[src/rtl/weighted_arbitration_unit.sv]
// Weighted round-robin arbiter. The grant is combinational in the request
// cycle. Each owner keeps the grant for up to its programmed burst weight
// before the grant rotates. Optional hold freezes the owner and its credit.
module weighted_arbitration_unit #(
   parameter int NUM_CLIENTS  = 8,
   parameter int WEIGHT_WIDTH = 4,
   parameter bit CAN_HOLD     = 1'b0,
   localparam int SEL_W       = (NUM_CLIENTS > 1) ? $clog2(NUM_CLIENTS) : 1
) (
   input  logic                                 clk,
   input  logic                                 rst_n,
   input  logic [NUM_CLIENTS-1:0]               requests,
   input  logic [NUM_CLIENTS*WEIGHT_WIDTH-1:0]  weights,
   input  logic                                 hold,
   output logic [NUM_CLIENTS-1:0]               grants,
   output logic                                 grant_valid,
   output logic [SEL_W-1:0]                     grant_idx,
   output logic [WEIGHT_WIDTH-1:0]              credit
);

   logic [SEL_W-1:0]        owner;
   logic [SEL_W-1:0]        last_selected;
   logic                    owner_valid;
   logic [WEIGHT_WIDTH-1:0] credit_q;

   logic                    hold_en;
   logic                    owner_req;
   logic                    keep;
   logic                    found;
   logic [SEL_W-1:0]        pick;
   logic [WEIGHT_WIDTH-1:0] pick_w;
   logic [SEL_W-1:0]        sel_idx;

   assign hold_en = (CAN_HOLD != 1'b0) && hold;
   assign credit  = credit_q;

   // Does the held-over owner still request? (constant-index scan keeps selects in range)
   always_comb begin
      owner_req = 1'b0;
      for (int i = 0; i < NUM_CLIENTS; i++) begin
         if (SEL_W'(i) == owner) owner_req = requests[i];
      end
   end

   // Owner continues while it requests and has credit left, or is held
   assign keep = owner_valid && owner_req && ((credit_q != '0) || hold_en);

   // Rotation: first requester after last_selected, wrapping, ending on last_selected
   always_comb begin
      int idx;
      idx   = 0;
      found = 1'b0;
      pick  = '0;
      for (int k = 1; k <= NUM_CLIENTS; k++) begin
         idx = int'(last_selected) + k;
         if (idx >= NUM_CLIENTS) idx = idx - NUM_CLIENTS;
         for (int i = 0; i < NUM_CLIENTS; i++) begin
            if (!found && (i == idx) && requests[i]) begin
               found = 1'b1;
               pick  = SEL_W'(i);
            end
         end
      end
   end

   // Effective weight of the rotation pick; a programmed 0 behaves as 1
   always_comb begin
      pick_w = '0;
      for (int i = 0; i < NUM_CLIENTS; i++) begin
         if (SEL_W'(i) == pick) pick_w = weights[i*WEIGHT_WIDTH +: WEIGHT_WIDTH];
      end
      if (pick_w == '0) pick_w = WEIGHT_WIDTH'(1);
   end

   // Grant outputs, forced low while reset is asserted
   always_comb begin
      grants    = '0;
      grant_idx = '0;
      sel_idx   = keep ? owner : pick;
      if (rst_n && (keep || found)) begin
         grant_idx = sel_idx;
         for (int i = 0; i < NUM_CLIENTS; i++) begin
            if (SEL_W'(i) == sel_idx) grants[i] = 1'b1;
         end
      end
   end

   assign grant_valid = |grants;

   // Owner, rotation pointer and burst credit
   always_ff @(posedge clk or negedge rst_n) begin
      if (!rst_n) begin
         owner         <= '0;
         owner_valid   <= 1'b0;
         last_selected <= SEL_W'(NUM_CLIENTS - 1);
         credit_q      <= '0;
      end else if (keep) begin
         if (!hold_en) credit_q <= credit_q - WEIGHT_WIDTH'(1);
      end else if (found) begin
         owner         <= pick;
         last_selected <= pick;
         owner_valid   <= 1'b1;
         credit_q      <= pick_w - WEIGHT_WIDTH'(1);
      end else begin
         owner_valid   <= 1'b0;
         credit_q      <= '0;
      end
   end

endmodule

[config.mk]
export PLATFORM = ihp-sg13g2
export DESIGN_NAME = weighted_arbitration_unit
export DESIGN_NICKNAME = d
export VERILOG_FILES = /design/src/rtl/weighted_arbitration_unit.sv
export SDC_FILE = /design/constraint.sdc
export NUM_CORES = 1
export LEC_CHECK = 0
export BUFFER_PORTS_ARGS = -buffer_cell sg13g2_buf_2
export CAP_MARGIN = 40
export CORE_MARGIN = 20
export CORE_UTILIZATION = 29
export CTS_CLUSTER_SIZE = 4
export DETAILED_ROUTE_END_ITERATION = 16
export GPL_TIMING_DRIVEN = 0
export SLEW_MARGIN = 30
export SYNTH_ARGS = -nofsm -noshare
export SYNTH_HDL_FRONTEND = slang
export SYNTH_SLANG_ARGS = --single-unit
[constraint.sdc]
create_clock -name clk -period 2.55 [get_ports clk]
set_input_delay 0.3825 -clock clk [delete_from_list [all_inputs] [get_ports clk]]
set_output_delay 0.3825 -clock clk [all_outputs]
set_load 0.1 [all_outputs]
==> reports/metrics.yaml <==
sta:
  finClkSkew_ns: 0.00121
  slew_violations: 0
  setup_viol_count_final: 16
  fin_hold_ws_ns: 0.331
  drv_fanout: 0
  fin_crit_ns: 2.81
  max_freq_mhz: 356
  max_slew_margin_pct: 90.4
  rsz0062_at_grt: "yes"
  worstMarginPinSlew_ns: 0.241
  setup_slack_ns: -0.256
  hold_violations: 0
  fin_crit_sh_pct: 110
outcome:
  violations: "setup timing"
  status: "complete, but fails checks"
clock_network:
  postCtsHoldBufs: 0
  clk_latency_ns: 0.17
  cts-root-buf: "buf_4"
  cts_tree: "built"
  cts_max_level: 1
  clk_pin_slew_ns: 0.04
  cts_sinks: 11
  clock_tree.buffer_depth: 2
  cts_buffers: 3
setup_path:
  startpoint: "requests[1]"
  cp_common_cell: "buf_2"
  crit_type: "input pin to primary output"
  slowest_stage: "nor4_2"
  end_kind: "primary output"
  crit_family: "simple AND/OR/NAND/NOR gates"
  crit_chain: "buf_2 -> buf_8 -> buf_16 -> nor2b_2 -> a22oi_1 -> nand4_1 -> buf_2 -> nor4_2 -> buf_2 -> buf_2 -> nand4_1 -> buf_1 -> nand4_1 -> buf_8 -> nor2_2 -> a21oi_2 -> nand2_2 -> nor2_2 -> buf_8"
  crit_fanout: 8
  r2r-start: "last_selected[1]"
  ff2ff_setup_slack_ns: -0.14
  worst-path-buf-inv: 9
  cp-start-kind: "input pin"
  crit_arrival_ns: 2.42
  cpPeakStageDelay_ns: 0.19
  cp.required_ns: 2.17
grt:
  antenna_found_initial: 0
  grt_pass1_vias: 3614
  grt_overflow: 0
  grt_usage_pct: 7.60
  grt_max_degree: 9
  grt_pass1_wl_um: 24900
final_layout:
  final_net_count: 631
  drive_above_1_share_pct: 36.5
  area_growth_pct: 61.7
  antenna_cells: 0
  utilization_pct: 49.2
yosys:
  synth_fp_nets: 415
  avgSynthCellArea_um2: 12.4
  ys_seq_area_share_pct: 11.6
  ys.flop_type: "dfrbpq_1"
  ys_ff_latch: 11
  syn_inst: 372
  synth-warning-count: 1
  ys_types: 41
  synth_area_um2: 4630
floorplan:
  die-area_um2: 27700
  rows: 32
  core_area_um2: 15200
  io_pins: 59
  die_w_um: 166
  die_y_um: 166
  initial_core_util_pct: 30.4
  num_tap_cells: 0
placement:
  dp_worst_setup_slack_ns: -0.815
  place.port_buffers: 56
  gp_congestion: 0.537
  hpwl_um: 11100
drt:
  ant_nets: 0
  drtPass1Iterations: 5
  via_count: 4012
  drt-initial-drc-count: 307
  post_drt_wl_per_cell_um: 29.9
  drt-total-wl_um: 17500
  route.detailed.drc: 0
  vias_per_cell: 6.83
hold_path:
  hp-start: "credit[3]"
  hold_class: "register to register"
flow_run:
  cap_violations: 0
[layout by cell type, fill, tap and decap left out, types with 8 or more instances in the layout]
master,count
buf_1,106
buf_2,75
buf_8,43
o21ai_1,36
nand3_1,30
a21oi_1,21
nand2_1,21
and2_1,17
nand4_1,16
buf_16,15
a22oi_1,15
mux2_1,14
nand2b_1,14
nor2_1,14
buf_4,13
nor2_2,11
a221oi_1,10
a21o_1,10
nor2b_2,8
nor2b_1,8
inv_1,8
a21oi_2,8
dfrbpq_1,8
[synthesized netlist by cell type (all sizes together), types with 11 or more instances]
| master | n | share of area, % |
|---|---|---|
| nor2 | 25 | 4.0 |
| and2 | 21 | 4.2 |
| nand3 | 30 | 5.9 |
| mux2 | 19 | 7.6 |
| nand2 | 27 | 4.2 |
| buf | 38 | 15 |
| a22oi | 15 | 3.5 |
| dfrbpq | 11 | 12 |
| a21oi | 29 | 5.8 |
| o21ai | 36 | 7.1 |
| nor2b | 16 | 3.4 |
| nand2b | 19 | 3.7 |
| nand4 | 16 | 3.8 |
[kinds of logic after synthesis]
logic type | count (synthesis) | share of synthesized area (%)
flops | 11 | 11.6
buf+inv | 48 | 16.0
mux | 22 | 10.1
simple gates | 190 | 39.7
compound gates | 100 | 22.3
xor+xnor | 1 | 0.314
[routing by layer]
layer / share of wire [%] / routed length, um / GRT usage [%] / vias to the layer above
Metal4: 14 / 2440 / 1.08 / 32
Metal1: - / - / - / 1797
Metal5: 1.4 / 248 / 0 / -
Metal3: 35 / 6220 / 9.63 / 390
Metal2: 49 / 8640 / 21.2 / 1793
[final cells by class]
type                       count  area (um^2)
buffer                        27          611
clock inverter                 1         5.44
clock buffer                   3         43.5
sequential                    11          544
multi-input combinational    313         3530
fill                         856         7730
inverter                      10         74.4
timing repair buffer         222         2680
[state kept, by name, indices dropped and copies added, names as in the netlist]
| register | flops |
|---|---|
| owner | 3 |
| credit | 4 |
| owner_valid | 1 |
| last_selected | 3 |
[stage by stage]
step                      instances  instance area, um^2  TNS, ns
after floorplan                 372                 4680        0
after global placement          428                 5190    -3.43
after detailed placement        457                 5400   -12.17
after CTS                       559                 6970   -0.925
after global routing            587                 7480    -4.51
final                           587                 7480    -3.00
[worst min-delay path, delay by kind of cell (launching register included)]
| family | cells | cell delay, ns |
|---|---|---|
| flops | 1 | 0.20 |
| simple gates | 1 | 0.05 |
| compound gates | 1 | 0.05 |
[path summary, 6_finish.rpt]
| kind | end | cells after the start |
|---|---|---|
| setup / recovery | grants[5] | 19 |
| hold / removal | credit[3] | 2 |
| setup reg to reg | credit[3] | 24 |
| hold reg to reg | credit[3] | 2 |
| max in group asynchronous | owner[1] | 2 |
| min in group asynchronous | owner_valid | 2 |
[what timing repair did]
action / 4_1_cts / 5_1_grt
setup buffers: 110 / 61
endpoints found under the setup margin: 22 / 16
hold endpoints to repair: 0 / 0
gates resized for setup: 122 / 59
pin swaps: 51 / 48
Power is left out: the tool's default activity adds up to more than one toggle a clock period on the data nets, which glitch-free logic cannot reach.
